Note: the PDK is modified. The flow below ran on IHP SG13G2 with a modified .lib file, in which the cells' delays, pin capacitances and power were randomly rescaled. The results are therefore not those of the original IHP SG13G2. The other PDK files (.lef, .gds, wire RC) are unchanged.

==> src/rtl/mux_scan_pkg.sv <==
// Shared types, sizes and the channel-to-select mapping for the mux scan sequencer.
package mux_scan_pkg;

    localparam int CH_COUNT = 16;
    localparam int CH_W     = 4;

    typedef enum logic [1:0] {
        IDLE = 2'd0,
        SCAN = 2'd1,
        DONE = 2'd2
    } state_t;

    // Channel index to {sel0, sel1, sel2, sel3}: sel0..sel2 carry the in-half index
    // MSB-first, sel3 picks the lower half (channels 0..7) when high.
    function automatic logic [3:0] ch_to_sel(input logic [CH_W-1:0] ch);
        ch_to_sel = {ch[2], ch[1], ch[0], ~ch[3]};
    endfunction

endpackage

==> src/rtl/mux_scan_next_ch.sv <==
// Priority finder: next set mask bit strictly above idx, or lowest set bit when from_start.
module mux_scan_next_ch
    import mux_scan_pkg::*;
(
    input  logic [CH_COUNT-1:0] mask,
    input  logic [CH_W-1:0]     idx,
    input  logic                from_start,
    output logic [CH_W-1:0]     next_ch,
    output logic                found
);

    // Walk from the top down so the lowest qualifying channel is the last one written
    always_comb begin
        next_ch = {CH_W{1'b0}};
        found   = 1'b0;
        for (int i = CH_COUNT - 1; i >= 0; i--) begin
            if (mask[i] && (from_start || (CH_W'(i) > idx))) begin
                next_ch = CH_W'(i);
                found   = 1'b1;
            end else begin
                next_ch = next_ch;
                found   = found;
            end
        end
    end

endmodule

==> src/rtl/mux_scan_sequencer.sv <==
// Steps the 16:1 mux selects through a masked channel set, samples the mux output
// once per channel after a settle time, and returns the assembled word over valid/ready.
module mux_scan_sequencer
    import mux_scan_pkg::*;
#(
    parameter int SETTLE_CYCLES = 1
) (
    input  logic                clk,
    input  logic                rst_n,
    input  logic                start_valid,
    output logic                start_ready,
    input  logic [CH_COUNT-1:0] ch_mask,
    output logic                sel0,
    output logic                sel1,
    output logic                sel2,
    output logic                sel3,
    input  logic                mux_s,
    output logic                result_valid,
    input  logic                result_ready,
    output logic [CH_COUNT-1:0] result,
    output logic                busy
);

    // A settle time of zero would never sample, so it is promoted to one cycle.
    localparam int SETTLE_EFF = (SETTLE_CYCLES < 1) ? 1 : SETTLE_CYCLES;
    localparam int CNT_W      = (SETTLE_EFF > 1) ? $clog2(SETTLE_EFF) : 1;
    localparam logic [CNT_W-1:0] SETTLE_LAST = CNT_W'(SETTLE_EFF - 1);

    state_t                state_r;
    logic [CH_COUNT-1:0]   mask_r;
    logic [CH_W-1:0]       ch_r;
    logic [CNT_W-1:0]      settle_r;
    logic [3:0]            sel_r;
    logic [CH_COUNT-1:0]   result_r;
    logic                  start_ready_r;
    logic                  result_valid_r;
    logic                  busy_r;

    logic [CH_COUNT-1:0]   find_mask_s;
    logic                  find_from_start_s;
    logic [CH_W-1:0]       next_ch_s;
    logic                  found_s;
    logic                  settle_done_s;

    // In IDLE search the incoming mask from the bottom; otherwise continue above the current channel
    always_comb begin
        find_mask_s       = mask_r;
        find_from_start_s = 1'b0;
        if (state_r == IDLE) begin
            find_mask_s       = ch_mask;
            find_from_start_s = 1'b1;
        end else begin
            find_mask_s       = mask_r;
            find_from_start_s = 1'b0;
        end
    end

    // Flag the last cycle of the settle window for the current channel
    always_comb begin
        settle_done_s = (settle_r == SETTLE_LAST);
    end

    mux_scan_next_ch u_next_ch (
        .mask       (find_mask_s),
        .idx        (ch_r),
        .from_start (find_from_start_s),
        .next_ch    (next_ch_s),
        .found      (found_s)
    );

    // Scan controller: request acceptance, channel stepping, sampling and result handoff
    always_ff @(posedge clk or negedge rst_n) begin
        if (!rst_n) begin
            state_r        <= IDLE;
            mask_r         <= {CH_COUNT{1'b0}};
            ch_r           <= {CH_W{1'b0}};
            settle_r       <= {CNT_W{1'b0}};
            sel_r          <= ch_to_sel(4'd0);
            result_r       <= {CH_COUNT{1'b0}};
            start_ready_r  <= 1'b1;
            result_valid_r <= 1'b0;
            busy_r         <= 1'b0;
        end else begin
            case (state_r)
                IDLE: begin
                    if (start_valid) begin
                        mask_r        <= ch_mask;
                        result_r      <= {CH_COUNT{1'b0}};
                        start_ready_r <= 1'b0;
                        busy_r        <= 1'b1;
                        if (found_s) begin
                            ch_r     <= next_ch_s;
                            sel_r    <= ch_to_sel(next_ch_s);
                            settle_r <= {CNT_W{1'b0}};
                            state_r  <= SCAN;
                        end else begin
                            // Empty mask: valid is raised one cycle later from DONE.
                            state_r  <= DONE;
                        end
                    end else begin
                        start_ready_r <= 1'b1;
                    end
                end

                SCAN: begin
                    if (settle_done_s) begin
                        result_r[ch_r] <= mux_s;
                        if (found_s) begin
                            ch_r     <= next_ch_s;
                            sel_r    <= ch_to_sel(next_ch_s);
                            settle_r <= {CNT_W{1'b0}};
                        end else begin
                            // Selects keep pointing at the last visited channel.
                            result_valid_r <= 1'b1;
                            state_r        <= DONE;
                        end
                    end else begin
                        settle_r <= settle_r + CNT_W'(1);
                    end
                end

                DONE: begin
                    if (!result_valid_r) begin
                        result_valid_r <= 1'b1;
                    end else if (result_ready) begin
                        // Result word stays readable until the next start clears it.
                        result_valid_r <= 1'b0;
                        busy_r         <= 1'b0;
                        start_ready_r  <= 1'b1;
                        state_r        <= IDLE;
                    end else begin
                        result_valid_r <= 1'b1;
                    end
                end

                default: begin
                    state_r        <= IDLE;
                    start_ready_r  <= 1'b1;
                    result_valid_r <= 1'b0;
                    busy_r         <= 1'b0;
                end
            endcase
        end
    end

    assign sel0         = sel_r[3];
    assign sel1         = sel_r[2];
    assign sel2         = sel_r[1];
    assign sel3         = sel_r[0];
    assign start_ready  = start_ready_r;
    assign result_valid = result_valid_r;
    assign result       = result_r;
    assign busy         = busy_r;

endmodule
==> config.mk <==
export PLATFORM = ihp-sg13g2
export DESIGN_NAME = mux_scan_sequencer
export DESIGN_NICKNAME = d
export VERILOG_FILES = /design/src/rtl/mux_scan_pkg.sv /design/src/rtl/mux_scan_next_ch.sv /design/src/rtl/mux_scan_sequencer.sv
export SDC_FILE = /design/constraint.sdc
export NUM_CORES = 1
export LEC_CHECK = 0
export BUFFER_PORTS_ARGS = -buffer_cell sg13g2_buf_2
export CAP_MARGIN = 20
export CELL_PAD_IN_SITES_DETAIL_PLACEMENT = 1
export CELL_PAD_IN_SITES_GLOBAL_PLACEMENT = 2
export CORE_MARGIN = 24
export CORE_UTILIZATION = 38
export CTS_CLUSTER_DIAMETER = 50
export DETAILED_ROUTE_END_ITERATION = 8
export LIB_FILES = /design/modified/sg13g2_stdcell_typ_1p20V_25C.lib
export PLACE_DENSITY_LB_ADDON = 0.1
export RECOVER_POWER = 100
export REMOVE_ABC_BUFFERS = 1
export SYNTH_ARGS = -nofsm -noshare
export SYNTH_HDL_FRONTEND = slang
export SYNTH_HIERARCHICAL = 1
export SYNTH_SLANG_ARGS = --single-unit
==> constraint.sdc <==
create_clock -name clk -period 2.9 [get_ports clk]
set_input_delay 0.87 -clock clk [delete_from_list [all_inputs] [get_ports clk]]
set_output_delay 0.87 -clock clk [all_outputs]
set_load 0.05 [all_outputs]
==> ihp-sg13g2_excerpts/config.mk <==
# Excerpt of ihp-sg13g2/config.mk
# A value set with ?= is a default, which the design's own settings replace.
export DONT_USE_CELLS += \
sg13g2_lgcp_1 \
sg13g2_sighold \
sg13g2_slgcp_1 \
sg13g2_dfrbp_2
export IO_PLACER_V ?= Metal2
export IO_PLACER_H ?= Metal3
export MIN_ROUTING_LAYER    ?= Metal2
export MAX_ROUTING_LAYER    ?= Metal5
==> ihp-sg13g2_excerpts/tech.lef <==
# Excerpt of ihp-sg13g2/lef/sg13g2_tech.lef
LAYER Metal1
  TYPE ROUTING ;
  DIRECTION HORIZONTAL ;
  PITCH 0.42 ;
  WIDTH 0.16 ;
END Metal1
LAYER Metal2
  TYPE ROUTING ;
  DIRECTION VERTICAL ;
  PITCH 0.48 ;
  WIDTH 0.20 ;
END Metal2
LAYER Metal3
  TYPE ROUTING ;
  DIRECTION HORIZONTAL ;
  PITCH 0.42 ;
  WIDTH 0.20 ;
END Metal3
LAYER Metal4
  TYPE ROUTING ;
  DIRECTION VERTICAL ;
  PITCH 0.48 ;
  WIDTH 0.20 ;
END Metal4
LAYER Metal5
  TYPE ROUTING ;
  DIRECTION HORIZONTAL ;
  PITCH 0.42 ;
  WIDTH 0.20 ;
END Metal5
# Excerpt of ihp-sg13g2/lef/sg13g2_stdcell.lef
SITE CoreSite
  CLASS CORE ;
  SIZE 0.48 BY 3.78 ;
END CoreSite
==> ihp-sg13g2_excerpts/setRC.tcl <==
# Excerpt of ihp-sg13g2/setRC.tcl
# Resistance in kohm and capacitance in pF, per um of wire. Final timing uses extracted values instead.
set_layer_rc -layer Metal2 -resistance 2.53519E-03 -capacitance 1.69121E-04
set_layer_rc -layer Metal3 -resistance 1.54329E-03 -capacitance 1.82832E-04
set_layer_rc -layer Metal4 -resistance 6.31424E-04 -capacitance 1.66454E-04
set_layer_rc -layer Metal5 -resistance 6.84051E-04 -capacitance 8.57431E-05
set_wire_rc -signal -resistance 2.07259E-03 -capacitance 1.73072E-04
set_wire_rc -clock -resistance 2.48603E-03 -capacitance 1.44812E-04
==> ihp-sg13g2_excerpts/modified/cells.lib <==
/* Modified .lib (not the original IHP SG13G2 values) */
/* An excerpt, not the whole library; the values are the modified ones that the flow read. It holds,
   for a selection of cell families, the type with the most total area after synthesis of run 1.
   Some cells of the worst setup path after synthesis of run 1 are included. Delay tables are given
   for some arcs of that path, cut to the rows and columns near its slews and loads. Further tables
   are examples, with their first few index points only. Everything else is left out. */
/* /design/modified/sg13g2_stdcell_typ_1p20V_25C.lib (modified) */
library (sg13g2_stdcell_typ_1p20V_25C) {
  delay_model : table_lookup;
  capacitive_load_unit (1,pf);
  leakage_power_unit : "1pW";
  time_unit : "1ns";
  voltage_unit : "1V";
  input_threshold_pct_fall : 50;
  input_threshold_pct_rise : 50;
  nom_voltage : 1.2;
  output_threshold_pct_fall : 50;
  output_threshold_pct_rise : 50;
  slew_lower_threshold_pct_fall : 20;
  slew_lower_threshold_pct_rise : 20;
  slew_upper_threshold_pct_fall : 80;
  slew_upper_threshold_pct_rise : 80;
  power_lut_template (POWER_7x7ds1) {
    variable_1 : input_transition_time;
    variable_2 : total_output_net_capacitance;
  }
  lu_table_template (TIMING_DELAY_7x7ds1) {
    variable_1 : input_net_transition;
    variable_2 : total_output_net_capacitance;
  }
  power_lut_template (passive_POWER_7x1ds1) {
    variable_1 : input_transition_time;
  }
  cell (sg13g2_a21oi_1) {
    area : 9.072;
    cell_leakage_power : 148.82;
    pin (Y) {
      direction : "output";
      function : "!((A1*A2)+B1)";
      max_capacitance : 0.3;
      timing () {
        related_pin : "A2";
        timing_sense : negative_unate;
        timing_type : combinational;
        cell_fall (TIMING_DELAY_7x7ds1) {
          index_1 ("0.0186, 0.0966");
          index_2 ("0.001, 0.0234, 0.039");
          values ( \
            "0.0616542, 0.194923, 0.285177", \
            "0.102261, 0.247572, 0.338575" \
          );
        }
      }
      internal_power () {
        related_pin : "B1";
        rise_power (POWER_7x7ds1) {
          index_1 ("0.0186, 0.0966, 0.174");
          index_2 ("0.001, 0.0234, 0.039");
          values ( \
            "0.00321898, 0.00386123, 0.00380199", \
            "0.00313366, 0.00350401, 0.00357296", \
            "0.0033547, 0.00339413, 0.00347954" \
          );
        }
      }
    }
    pin (A1) {
      direction : "input";
      capacitance : 0.00226044;
      rise_capacitance : 0.00223944;
      fall_capacitance : 0.00228144;
    }
    pin (A2) {
      direction : "input";
      capacitance : 0.00228712;
      rise_capacitance : 0.00232187;
      fall_capacitance : 0.00225237;
    }
    pin (B1) {
      direction : "input";
      capacitance : 0.00215872;
      rise_capacitance : 0.0022116;
      fall_capacitance : 0.00210584;
    }
  }
  cell (sg13g2_and3_1) {
    area : 12.7008;
    cell_leakage_power : 174.528;
    pin (X) {
      direction : "output";
      function : "(A*B*C)";
      max_capacitance : 0.3;
      timing () {
        related_pin : "A";
        timing_sense : positive_unate;
        timing_type : combinational;
        cell_rise (TIMING_DELAY_7x7ds1) {
          index_1 ("0.0186, 0.0966");
          index_2 ("0.001, 0.0234, 0.039");
          values ( \
            "0.133053, 0.244952, 0.310017", \
            "0.180116, 0.292771, 0.358262" \
          );
        }
      }
    }
    pin (A) {
      direction : "input";
      capacitance : 0.0019525;
      rise_capacitance : 0.00194702;
      fall_capacitance : 0.00195798;
    }
    pin (B) {
      direction : "input";
      capacitance : 0.0019361;
      rise_capacitance : 0.00196853;
      fall_capacitance : 0.00190366;
    }
    pin (C) {
      direction : "input";
      capacitance : 0.00194231;
      rise_capacitance : 0.00198399;
      fall_capacitance : 0.00190063;
    }
  }
  cell (sg13g2_buf_1) {
    area : 7.2576;
    cell_leakage_power : 109.214;
    pin (X) {
      direction : "output";
      function : "A";
      max_capacitance : 0.3;
      timing () {
        related_pin : "A";
        timing_sense : positive_unate;
        timing_type : combinational;
        cell_rise (TIMING_DELAY_7x7ds1) {
          index_1 ("0.0186, 0.0966, 0.174");
          index_2 ("0.001, 0.0234, 0.039");
          values ( \
            "0.055665, 0.129153, 0.177958", \
            "0.0929312, 0.167135, 0.21602", \
            "0.116243, 0.191272, 0.240064" \
          );
        }
      }
    }
    pin (A) {
      direction : "input";
      capacitance : 0.00230866;
      rise_capacitance : 0.00233858;
      fall_capacitance : 0.00227873;
    }
  }
  cell (sg13g2_dfrbpq_1) {
    area : 48.9888;
    cell_leakage_power : 505.411;
    pin (Q) {
      direction : "output";
      function : "IQ";
      max_capacitance : 0.3;
      timing () {
        related_pin : "CLK";
        timing_sense : non_unate;
        timing_type : rising_edge;
        cell_rise (TIMING_DELAY_7x7ds1) {
          index_1 ("0.0186, 0.0966, 0.174");
          index_2 ("0.001, 0.0234, 0.039");
          values ( \
            "0.215711, 0.305747, 0.365523", \
            "0.267559, 0.358389, 0.418325", \
            "0.302982, 0.393645, 0.453566" \
          );
        }
      }
    }
    pin (CLK) {
      direction : "input";
      capacitance : 0.0026035;
      rise_capacitance : 0.00279119;
      fall_capacitance : 0.00238453;
      internal_power () {
        rise_power (passive_POWER_7x1ds1) {
          index_1 ("0.0186, 0.0966, 0.174");
          values ( \
            "0.0174539, 0.0168436, 0.0168853" \
          );
        }
      }
    }
    pin (D) {
      direction : "input";
      capacitance : 0.00133444;
      rise_capacitance : 0.00132496;
      fall_capacitance : 0.00134394;
    }
    pin (RESET_B) {
      direction : "input";
      capacitance : 0.00478146;
      rise_capacitance : 0.00479079;
      fall_capacitance : 0.00477368;
    }
    ff (IQ,IQN) {
      clear : "RESET_B'";
      clocked_on : "CLK";
      next_state : "D";
    }
  }
  cell (sg13g2_inv_1) {
    area : 5.4432;
    cell_leakage_power : 45.3623;
    pin (Y) {
      direction : "output";
      function : "!(A)";
      max_capacitance : 0.3;
      timing () {
        related_pin : "A";
        timing_sense : negative_unate;
        timing_type : combinational;
        cell_rise (TIMING_DELAY_7x7ds1) {
          index_1 ("0.0186, 0.0966");
          index_2 ("0.001, 0.0234, 0.039");
          values ( \
            "0.0312583, 0.129043, 0.194768", \
            "0.0605468, 0.193616, 0.26196" \
          );
        }
      }
    }
    pin (A) {
      direction : "input";
      capacitance : 0.00252336;
      rise_capacitance : 0.0025689;
      fall_capacitance : 0.00247782;
    }
  }
  cell (sg13g2_mux2_1) {
    area : 18.144;
    cell_leakage_power : 327.631;
    pin (X) {
      direction : "output";
      function : "(!S*A0)+(S*A1)";
      max_capacitance : 0.3;
      timing () {
        related_pin : "A1";
        timing_sense : positive_unate;
        timing_type : combinational;
        cell_fall (TIMING_DELAY_7x7ds1) {
          index_1 ("0.0186, 0.0966");
          index_2 ("0.001, 0.0234");
          values ( \
            "0.090204, 0.159744", \
            "0.119668, 0.190126" \
          );
        }
      }
      internal_power () {
        related_pin : "S";
        rise_power (POWER_7x7ds1) {
          index_1 ("0.0186, 0.0966, 0.174");
          index_2 ("0.001, 0.0234");
          values ( \
            "0.0120721, 0.0125783", \
            "0.0119506, 0.0124312", \
            "0.0119091, 0.0122955" \
          );
        }
      }
    }
    pin (A0) {
      direction : "input";
      capacitance : 0.00205761;
      rise_capacitance : 0.00208903;
      fall_capacitance : 0.00202618;
    }
    pin (A1) {
      direction : "input";
      capacitance : 0.00213461;
      rise_capacitance : 0.00216591;
      fall_capacitance : 0.00210332;
    }
    pin (S) {
      direction : "input";
      capacitance : 0.00373723;
      rise_capacitance : 0.00377148;
      fall_capacitance : 0.00370298;
    }
  }
  cell (sg13g2_nand2b_1) {
    area : 9.072;
    pin (Y) {
      direction : "output";
      function : "!(!A_N*B)";
      max_capacitance : 0.3;
      timing () {
        related_pin : "A_N";
        timing_sense : positive_unate;
        timing_type : combinational;
        cell_fall (TIMING_DELAY_7x7ds1) {
          index_1 ("0.0186, 0.0966");
          index_2 ("0.001, 0.0234, 0.039");
          values ( \
            "0.103999, 0.263419, 0.36979", \
            "0.157464, 0.317868, 0.424495" \
          );
        }
      }
    }
    pin (A_N) {
      direction : "input";
      capacitance : 0.00204038;
      rise_capacitance : 0.00206761;
      fall_capacitance : 0.00201316;
    }
    pin (B) {
      direction : "input";
      capacitance : 0.00275309;
      rise_capacitance : 0.00286078;
      fall_capacitance : 0.00264541;
    }
  }
  cell (sg13g2_nand3_1) {
    area : 9.072;
    cell_leakage_power : 61.0294;
    pin (Y) {
      direction : "output";
      function : "!(A*B*C)";
      max_capacitance : 0.3;
    }
    pin (A) {
      direction : "input";
      capacitance : 0.00262059;
      rise_capacitance : 0.00265332;
      fall_capacitance : 0.00258786;
    }
    pin (B) {
      direction : "input";
      capacitance : 0.00273864;
      rise_capacitance : 0.00283457;
      fall_capacitance : 0.0026427;
    }
    pin (C) {
      direction : "input";
      capacitance : 0.00271104;
      rise_capacitance : 0.00282123;
      fall_capacitance : 0.00260086;
    }
  }
  cell (sg13g2_nor2_1) {
    area : 7.2576;
    cell_leakage_power : 59.7049;
    pin (Y) {
      direction : "output";
      function : "!(A+B)";
      max_capacitance : 0.3;
    }
    pin (A) {
      direction : "input";
      capacitance : 0.00252376;
      rise_capacitance : 0.00250011;
      fall_capacitance : 0.00254742;
    }
    pin (B) {
      direction : "input";
      capacitance : 0.00242282;
      rise_capacitance : 0.002484;
      fall_capacitance : 0.00236163;
    }
  }
  cell (sg13g2_nor3_2) {
    area : 16.3296;
    pin (Y) {
      direction : "output";
      function : "!(A+B+C)";
      max_capacitance : 0.6;
      timing () {
        related_pin : "B";
        timing_sense : negative_unate;
        timing_type : combinational;
        cell_fall (TIMING_DELAY_7x7ds1) {
          index_1 ("0.0186, 0.0966");
          index_2 ("0.001, 0.0468, 0.078");
          values ( \
            "0.0337951, 0.102749, 0.147891", \
            "0.0689162, 0.163682, 0.212026" \
          );
        }
      }
    }
    pin (A) {
      direction : "input";
      capacitance : 0.00478054;
      rise_capacitance : 0.00472595;
      fall_capacitance : 0.00483514;
    }
    pin (B) {
      direction : "input";
      capacitance : 0.00477399;
      rise_capacitance : 0.00477262;
      fall_capacitance : 0.00477536;
    }
    pin (C) {
      direction : "input";
      capacitance : 0.00462464;
      rise_capacitance : 0.00476681;
      fall_capacitance : 0.00448245;
    }
  }
  cell (sg13g2_o21ai_1) {
    area : 9.072;
    cell_leakage_power : 106.378;
    pin (Y) {
      direction : "output";
      function : "!((A1+A2)*B1)";
      max_capacitance : 0.3;
      timing () {
        related_pin : "A2";
        timing_sense : negative_unate;
        timing_type : combinational;
        cell_rise (TIMING_DELAY_7x7ds1) {
          index_1 ("0.0186, 0.0966, 0.174");
          index_2 ("0.001, 0.0234");
          values ( \
            "0.0771986, 0.2856", \
            "0.116025, 0.332629", \
            "0.143275, 0.378569" \
          );
        }
      }
    }
    pin (A1) {
      direction : "input";
      capacitance : 0.00242752;
      rise_capacitance : 0.00249421;
      fall_capacitance : 0.00236082;
    }
    pin (A2) {
      direction : "input";
      capacitance : 0.00240523;
      rise_capacitance : 0.00253983;
      fall_capacitance : 0.00227064;
    }
    pin (B1) {
      direction : "input";
      capacitance : 0.00231093;
      rise_capacitance : 0.00237573;
      fall_capacitance : 0.00224614;
    }
  }
  cell (sg13g2_or2_1) {
    area : 9.072;
    cell_leakage_power : 125.236;
    pin (X) {
      direction : "output";
      function : "(A+B)";
      max_capacitance : 0.3;
      timing () {
        related_pin : "B";
        timing_sense : positive_unate;
        timing_type : combinational;
        cell_fall (TIMING_DELAY_7x7ds1) {
          index_1 ("0.0186, 0.0966, 0.174");
          index_2 ("0.001, 0.0234");
          values ( \
            "0.123863, 0.217145", \
            "0.169887, 0.264414", \
            "0.202529, 0.299238" \
          );
        }
      }
    }
    pin (A) {
      direction : "input";
      capacitance : 0.00241938;
      rise_capacitance : 0.00241011;
      fall_capacitance : 0.00242863;
    }
    pin (B) {
      direction : "input";
      capacitance : 0.00225118;
      rise_capacitance : 0.00230198;
      fall_capacitance : 0.00220036;
    }
  }
}
# results with the modified .lib
* After elaboration in Yosys (flattened, before gate mapping)
Index checks and enable logic that the tools add are counted.
Operators by class: $add $sub $neg 1, $mul 0, div/mod/pow operators 0, magnitude comparators 17, equality and inequality tests 7, shift operators 0, multiplexer cells 72, bitwise logic cells 3, reductions and logical operators 41
Operators by type and width (count):
- 2-to-1 mux 4 bit | 22
- 2-to-1 mux 16 bit | 3
- > comparator 4 bit (first input constant) | 8
- case mux 16 bit (2 select lines) | 1
- 2-to-1 mux 1 bit | 31
- logical AND 1 bit | 17
- bitwise mux 16 bit | 1
- > comparator 3 x 4 -> 1 bit (first input constant) | 4
- case mux 4 bit (2 select lines) | 2
- logical OR 1 bit | 15
- 2-to-1 mux 2 bit | 6
- inequality test 2 bit (second input constant) | 5
- case mux 1 bit (3 select lines) | 3
- AND reduction 3 bit | 3
- > comparator 2 x 4 -> 1 bit (first input constant) | 2
- case mux 2 bit (3 select lines) | 1
- < comparator 4 x 5 -> 1 bit (second input constant) | 1
- AND reduction 5 bit | 1
- demux 1 bit (select 4 bit) | 1
- greater-or-equal comparator 4 x 1 -> 1 bit (second input constant) | 1
- > comparator 1 x 4 -> 1 bit (first input constant) | 1
- AND reduction 2 bit | 2
- AND reduction 4 bit | 1
- NOT 1 bit | 3
- 6 further kinds | 6
Word-level totals: register bits after elaboration 46, bits in latches 0, memory bits (writable) 0, bits in read-only memories 0, bits of input ports 21, output and inout bits 23, logic and storage cells 150, memories kept 0

* Longest topological paths before layout
Gate-level depths: netlist of run 1.
word-level depth 24, gate-level depth with buffers 12, mapped depth without buffers 11

* Cells and area by module
Netlist of run 1, hierarchy kept.
Modules (own cells, without submodules):
- mux_scan_sequencer | times used 1, cells an instance 182, area an instance 3739.4 um^2, sequential area each 2057.5 um^2
- mux_scan_next_ch | times used 1, cells an instance 84, area an instance 803.7 um^2, sequential area each 0.0 um^2

* Worst setup path after synthesis of run 1
Ideal clock, no wire load.
path type input to register, start point input ch_mask[6], end point register ch_r[0], setup time 0.166 ns, arrival time 2.108 ns, data required time 2.734 ns, slack 0.626 ns, stages on the path 10, path buffers 0, cells stage by stage mux2_1 -> nand2b_1 -> a21oi_1 -> o21ai_1 -> nand3_1 -> or2_1 -> nand2b_1 -> inv_1 -> nor3_2 -> mux2_1
On the way: cells in the longest elaborated chain, start to end 12, elaborated cells between the ends (all ways) 20, those cells by class 19 x mux; 1 x reduce/logical
RTL lines:
- start: declaration | RTL line mux_scan_sequencer.sv:12 | input logic [CH_COUNT-1:0] ch_mask,
- 2-to-1 mux 16 bit (*) | RTL line mux_scan_sequencer.sv:49 | if (state_r == IDLE) begin
- logical AND 1 bit (*) | RTL line mux_scan_next_ch.sv:17 | if (mask[i] && (from_start || (CH_W'(i) > idx))) begin
- 2-to-1 mux 1 bit (*) (7 in a row) | RTL line mux_scan_next_ch.sv:17
- via found_s | RTL line mux_scan_sequencer.sv:42 | logic found_s;
- 2-to-1 mux 4 bit (*) | RTL line mux_scan_sequencer.sv:91, mux_scan_sequencer.sv:108
- 2-to-1 mux 4 bit, on equally long branches | RTL line mux_scan_sequencer.sv:106, mux_scan_sequencer.sv:86
- case mux 4 bit (2 select lines) (*) | RTL line mux_scan_sequencer.sv:84 | case (state_r)
- end signal: assignment | RTL line mux_scan_sequencer.sv:76 | ch_r <= {CH_W{1'b0}};
- end signal: assignment | RTL line mux_scan_sequencer.sv:92 | ch_r <= next_ch_s;
- end signal: assignment | RTL line mux_scan_sequencer.sv:109 | ch_r <= next_ch_s;
- end: declaration | RTL line mux_scan_sequencer.sv:31 | logic [CH_W-1:0] ch_r;
The timed path passes the listed nets; every way through them passes the cells marked *. The select of a mux whose other input is x is not followed. A chain may end at the register's enable or synchronous reset.

* Worst setup path in the final report of run 1
start point register state_r[0], end point register ch_r[1]
On the way: elaborated cells between the ends (all ways) 75, those cells by class 3 x eq/ne; 38 x mux; 34 x reduce/logical
RTL lines:
- start: declaration | RTL line mux_scan_sequencer.sv:29 | state_t state_r;
- start signal: assignment | RTL line mux_scan_sequencer.sv:74 | state_r <= IDLE;
- start signal: assignment | RTL line mux_scan_sequencer.sv:95 | state_r <= SCAN;
- start signal: assignment | RTL line mux_scan_sequencer.sv:98 | state_r <= DONE;
- zero test 2 bit (*) | RTL line mux_scan_sequencer.sv:49
- 2-to-1 mux 16 bit (*) | RTL line mux_scan_sequencer.sv:49
- via find_mask_s[2] | RTL line mux_scan_sequencer.sv:39 | logic [CH_COUNT-1:0] find_mask_s;
- logical AND 1 bit (*) | RTL line mux_scan_next_ch.sv:17
- 2-to-1 mux 1 bit (*) (3 in a row) | RTL line mux_scan_next_ch.sv:17
- via found_s | RTL line mux_scan_sequencer.sv:42
- 2-to-1 mux 4 bit (*) | RTL line mux_scan_sequencer.sv:91, mux_scan_sequencer.sv:108
- 2-to-1 mux 4 bit, on equally long branches | RTL line mux_scan_sequencer.sv:106, mux_scan_sequencer.sv:86
- case mux 4 bit (2 select lines) (*) | RTL line mux_scan_sequencer.sv:84
Marks and branches as above.

* The excerpt's cells in the synthesized netlist of run 1
Instances and area:
- dfrbpq_1 | count 42, area of all instances 2057.5 um^2
- mux2_1 | count 54, area of all instances 979.8 um^2
- a21oi_1 | count 27, area of all instances 244.9 um^2
- o21ai_1 | count 17, area of all instances 154.2 um^2
- inv_1 | count 27, area of all instances 147.0 um^2
- nand3_1 | count 12, area of all instances 108.9 um^2
- nor2_1 | count 11, area of all instances 79.8 um^2
- buf_1 | count 7, area of all instances 50.8 um^2
- nand2b_1 | count 5, area of all instances 45.4 um^2
- or2_1 | count 4, area of all instances 36.3 um^2
- and3_1 | count 2, area of all instances 25.4 um^2
- nor3_2 | count 1, area of all instances 16.3 um^2
- types not in the excerpt (16) | count 57, area of all instances 596.8 um^2
- all cells | count 266, area of all instances 4543.1 um^2

* Slew, load and delay along the worst setup path after synthesis of run 1
Ideal clock, no wire load.
Launch: path type input to register, input arrival 0.8700 ns
Arc by arc:
- mux2_1 | arc A1 to X, edges fall to fall, input slew 0.0000 ns, load 0.0073 pF, cell delay 0.1027 ns
- nand2b_1 | arc B to Y, edges fall to rise, input slew 0.0441 ns, load 0.0023 pF, cell delay 0.0645 ns
- a21oi_1 | arc A2 to Y, edges rise to fall, input slew 0.0637 ns, load 0.0023 pF, cell delay 0.0931 ns
- o21ai_1 | arc A2 to Y, edges fall to rise, input slew 0.0718 ns, load 0.0028 pF, cell delay 0.1211 ns
- nand3_1 | arc C to Y, edges rise to fall, input slew 0.0954 ns, load 0.0043 pF, cell delay 0.1714 ns
- or2_1 | arc B to X, edges fall to fall, input slew 0.1503 ns, load 0.0046 pF, cell delay 0.2078 ns
- nand2b_1 | arc A_N to Y, edges fall to fall, input slew 0.0517 ns, load 0.0050 pF, cell delay 0.1552 ns
- inv_1 | arc A to Y, edges fall to rise, input slew 0.0848 ns, load 0.0071 pF, cell delay 0.0908 ns
- nor3_2 | arc B to Y, edges rise to fall, input slew 0.0746 ns, load 0.0199 pF, cell delay 0.0951 ns
- mux2_1 | arc S to X, edges fall to rise, input slew 0.0896 ns, load 0.0013 pF, cell delay 0.1366 ns
End of the path: arrival time 2.1082 ns, data required time 2.7343 ns, slack 0.6260 ns

# results with the modified .lib
==> impl_metrics.yaml, run 1 <==
outcome:
  outcome: "finished, final reports clean"
hold_path:
  hp-class: "reg -> reg"
  min_from: "mask_r[4]"
  min_to: "mask_r[4]"
  whs_path_depth: 1
power:
  peakVddDrop_v: 0.00473
  p_leak_uw: 0.342
  power.density_nw_per_um2: 755
grt:
  gr-total-overflow: 0
  first_global_vias: 2362
  antenna_found_initial: 0
  track_usage_pct: 5.42
  grt_pass1_wl_um: 15000
  grt_max_degree: 9
clock_tree:
  clock_path_buffers: 2
  clockRootBuffer: "buf_4"
  insertion_delay_ps: 270
  ctsHoldBuffers: 0
  cts_tree: "built"
  cts_sinks: 42
  clk_pin_slew_ps: 50
  cts_buffers: 9
  h-tree-depth: 3
  post-cts-setup-buffers: 0
  post_cts_resize_count: 0
logic_synthesis:
  ys_ff_latch: 42
  synth_top_area_share_pct: 45.3
  synthTopCellsByArea: "dfrbpq_1 (45%), mux2_1 (22%), a21oi_1 (5.4%)"
  synth_area_um2: 4540
  ys_types: 28
  ys_seq_area_share_pct: 45.3
  yosys.area.top_type: "dfrbpq_1"
  synth_warnings: 4
  synth_flop_cell: "dfrbpq_1"
  syn_avg_cell_area_um2: 17.1
  netlist_instances: 266
drt:
  vias: 2112
  viasPerCell: 6.12
  first_pass_iters: 4
  drtIter0Drc: 82
  route.detailed.drc: 0
  drtAntennaViolNets: 0
  wl_per_cell_um: 26.6
  routed_wl_um: 9170
placement:
  place.gp.congestion: 0.482
  port_buffers: 43
  place_ws_ps: 359
  hpwl_um: 7280
sta:
  worst_slew_pin_slew_ps: 301
  fin_crit_sh_pct: 85.8
  finalSetupViolCount: 0
  fin_worst_skew_ps: 9.07
  hold_violations: 0
  max_freq_mhz: 402
  fanout_violations: 0
  slew_headroom_pct: 88.0
  fin_tns_setup_ps: 0
  finalWorstSetupSlack_ps: 411
  maxSlewViolCount: 0
  rsz0062_at_grt: "false"
  period_needed_ps: 2490
final_layout:
  final_common_cell: "buf_1"
  fillers: 797
  diodes: 0
  areaGrowthSynthToFinish_pct: 14.5
  drive_above_1_share_pct: 11.3
  final_cell_mix: "buf_1 (57), mux2_1 (54), dfrbpq_1 (42)"
  fin_nets: 362
  fin_util_pct: 45.1
worst_setup_path:
  crit_type: "reg -> reg"
  ff2ff_path_depth: 11
  critPathArrivalTime_ps: 2590
  cp_slowest_cell: "dfrbpq_1"
  path_cells: "nor2_2 -> buf_1 -> buf_1 -> mux2_1 -> o21ai_1 -> nand4_1 -> or2_1 -> nand2b_1 -> inv_1 -> nor3_2 -> mux2_1"
  cp.required_ps: 3000
  cp_max_fo: 8
  r2r_setup_slack_ps: 410
  slowest_delay_ps: 310
  rr_endpoint: "ch_r[1]"
  rr_startpoint: "state_r[0]"
  critPathLaunchType: "flip-flop"
  end_kind: "flip-flop"
die:
  die_y_um: 157
  start_util_pct: 39.4
  rows: 28
  die-area_um2: 24800
  die_w_um: 157
  nWellTaps: 0
  ios: 44
  core_region_area_um2: 11500
run:
  drv_cap: 0
power breakdown:
part / switching, uW / internal, uW
registers: 92.1 / 1870
clock network: 142 / 219
logic: 788 / 819
total: 1020 / 2900
registers in the layout, summed over array words and instances, names as in the netlist:
register	count
mask_r	16
result	16
ch_r	4
state_r	2
busy	1
result_valid	1
sel_r	1
start_ready	1
critical path, delay by kind of cell, from the launching register on:
family,cells,cell delay [ps]
AOI/OAI and AO/OA,1,140
and+or+nand+nor,5,1070
buffers and inverters,3,490
DFF,1,310
muxes,2,330
layout make-up:
type | count | area (um^2) | share of cell area (%)
multi-input combinational | 185 | 2230 | 42.8
sequential | 42 | 2060 | 39.5
timing repair buffer | 76 | 586 | 11.3
clock buffer | 15 | 185 | 3.56
inverter | 27 | 147 | 2.82
routing by layer:
layer / track usage (%) / wire length (um)
Metal5: 0 / 0
Metal2: 13.7 / 5000
Metal4: 0.0373 / 121
Metal3: 8.53 / 4050
cell families after synthesis:
family	count (synthesis)	synth area share [%]
simple gates	76	15.7
compound gates	55	11.8
mux	54	21.6
flops	42	45.3
buf+inv	39	5.59
Yosys cell counts (4+ instances only):
| library cell | n |
|---|---|
| inv_1 | 27 |
| nand2b_1 | 5 |
| a21o_1 | 4 |
| nor4_1 | 6 |
| nand2_1 | 9 |
| o21ai_1 | 17 |
| nand4_1 | 6 |
| dfrbpq_1 | 42 |
| or2_1 | 4 |
| buf_1 | 7 |
| nand3_1 | 12 |
| a22oi_1 | 4 |
| nor2_1 | 11 |
| nor2b_1 | 7 |
| mux2_1 | 54 |
| a21oi_1 | 27 |
metrics by stage:
step / area [um^2] / hold slack (ps) / power (uW) / instances
floorplan: 4440 / 362 / 3190 / 254
CTS: 5250 / 399 / 4020 / 345
detailed placement: 5070 / 376 / 3650 / 330
finish: 5200 / 394 / 3930 / 345
global route: 5200 / 412 / 4160 / 345
global placement: 5070 / 374 / 3630 / 330
worst max path at each step:
stage,endpoint,start,slack (ps)
floorplan,ch_r[2],state_r[1],290
global placement,ch_r[1],ch_mask[6],430
detailed placement,ch_r[3],ch_mask[6],360
CTS,ch_r[1],state_r[0],420
global route,ch_r[1],state_r[0],100
finish,ch_r[1],state_r[0],410
Power figures use the tool's default switching activity.
==> run 2, diff against run 1 <==
--- a/config.mk
+++ b/config.mk
@@ -9,7 +9,7 @@
 export CAP_MARGIN = 20
 export CELL_PAD_IN_SITES_DETAIL_PLACEMENT = 1
 export CELL_PAD_IN_SITES_GLOBAL_PLACEMENT = 2
-export CORE_MARGIN = 24
+export CORE_MARGIN = 17
 export CORE_UTILIZATION = 38
 export CTS_CLUSTER_DIAMETER = 50
 export DETAILED_ROUTE_END_ITERATION = 8
# results with the modified .lib
==> run 2 against run 1 <==
Against the previous run:
- routed wire length fell by 3.0%
- sequential share of layout area increased by 0.12 points
- non-clock buffer count shrank 2
- clock-buffer cell count unchanged
- maximum frequency fell by 1.1%
- critical endpoint unchanged
- core utilization is 0.14 points lower
- critical path type unchanged
- highest routed layer unchanged
==> impl_metrics.yaml, run 2 (same netlist as run 1, synthesis figures left out) <==
outcome:
  outcome: "finished, final reports clean"
drt:
  wl_per_cell_um: 25.9
  wl_metal3_um: 3850
  first_pass_iters: 4
  route.detailed.drc: 0
  wl_metal2_um: 4890
  wl_metal4_um: 147
  drtAntennaViolNets: 0
  drtIter0Drc: 96
  vias: 2124
  viasPerCell: 6.19
  dr.max_layer_used: "Metal4"
  routed_wl_um: 8890
sta:
  rsz0062_at_grt: "false"
  finalWorstSetupSlack_ps: 383
  fin_crit_sh_pct: 86.8
  period_needed_ps: 2520
  fin_worst_skew_ps: 7.38
  fanout_violations: 0
  hold_violations: 0
  finalSetupViolCount: 0
  maxSlewViolCount: 0
  worst_slew_pin_slew_ps: 385
  max_freq_mhz: 397
  slew_headroom_pct: 84.7
  fin_tns_setup_ps: 0
worst_setup_path:
  critPathArrivalTime_ps: 2620
  cp.required_ps: 3010
  path_cells: "nor2_1 -> buf_1 -> buf_1 -> mux2_1 -> o21ai_1 -> nand4_1 -> or2_1 -> nand2b_1 -> inv_1 -> nor3_2 -> mux2_1"
  cp_slowest_cell: "dfrbpq_1"
  crit_path_end: "ch_r[1]"
  ff2ff_path_depth: 11
  end_kind: "flip-flop"
  crit_type: "reg -> reg"
  rr_startpoint: "state_r[1]"
  critPathLaunchType: "flip-flop"
  startpoint: "state_r[1]"
  rr_endpoint: "ch_r[1]"
  r2r_setup_slack_ps: 380
  cp_max_fo: 8
  slowest_delay_ps: 340
die:
  start_util_pct: 39.4
  ios: 44
  rows: 28
  core_region_area_um2: 11500
  nWellTaps: 0
  die_w_um: 143
  die-area_um2: 20500
  die_y_um: 143
clock_tree:
  clk_pin_slew_ps: 50
  clock_path_buffers: 2
  cts_tree: "built"
  h-tree-depth: 3
  ctsHoldBuffers: 0
  cts_buffers: 9
  clockRootBuffer: "buf_4"
  post-cts-setup-buffers: 0
  post_cts_resize_count: 0
  insertion_delay_ps: 270
  cts_sinks: 42
power:
  p_leak_uw: 0.341
  peakVddDrop_v: 0.00615
  power.density_nw_per_um2: 754
final_layout:
  final_cell_mix: "mux2_1 (54), buf_1 (54), dfrbpq_1 (42)"
  diodes: 0
  drive_above_1_share_pct: 11.4
  areaGrowthSynthToFinish_pct: 14.2
  fin_nets: 360
  stdcell_count: 343
  fillers: 805
hold_path:
  min_from: "mask_r[1]"
  hp-class: "reg -> reg"
placement:
  dp.cells: 328
  hpwl_um: 7010
  place.gp.congestion: 0.487
  place_ws_ps: 392
  port_buffers: 43
grt:
  grt_pass1_wl_um: 14000
  track_usage_pct: 6.12
  grt_max_degree: 9
  gr-total-overflow: 0
  first_global_vias: 2274
  antenna_found_initial: 0
run:
  drv_cap: 0
## run 2: cell count changes in the layout (fill, tap and decap cells not counted), sizes merged
cell and change:
buf -2
## run 2: metrics by stage
stage / area (um^2) / power, uW / utilization (%) / hold WS [ps]
finish: 5190 / 3910 / 45.0 / 394
floorplan: 4440 / 3190 / - / 362
global route: 5190 / 4130 / 45.0 / 409
global placement: 5060 / 3620 / 43.8 / 374
CTS: 5240 / 3990 / 45.5 / 399
detailed placement: 5060 / 3640 / 43.8 / 375
## run 2: layout make-up
type	instances	area, um^2	area share [%]
multi-input combinational	185	2220	42.9
sequential	42	2060	39.7
timing repair buffer	74	573	11.1
clock buffer	15	185	3.57
inverter	27	147	2.83
## run 2: report_power, final
part	internal [uW]	switching [uW]
Sequential	1870	96.1
Combinational	818	776
Clock	219	136
Total	2900	1010
## run 2: worst min path at each step
stage	cells past startpoint	end	slack, ps
floorplan	1	mask_r[0]	360
global placement	1	mask_r[8]	370
detailed placement	1	mask_r[7]	380
CTS	1	mask_r[7]	400
global route	1	mask_r[11]	410
finish	1	mask_r[1]	390
## run 2: per-layer routing
metal	vias up	track usage, %
Metal2	971	15.4
Metal3	26	9.61
Metal5	-	0
Metal1	1127	-
Metal4	0	0.159
## run 2: worst max-delay path: cells and delay by family, from the launching register on
family          cells  cell delay (ps)
mux                 2              350
compound gates      1              140
flops               1              340
simple gates        5              990
buf+inv             3              550
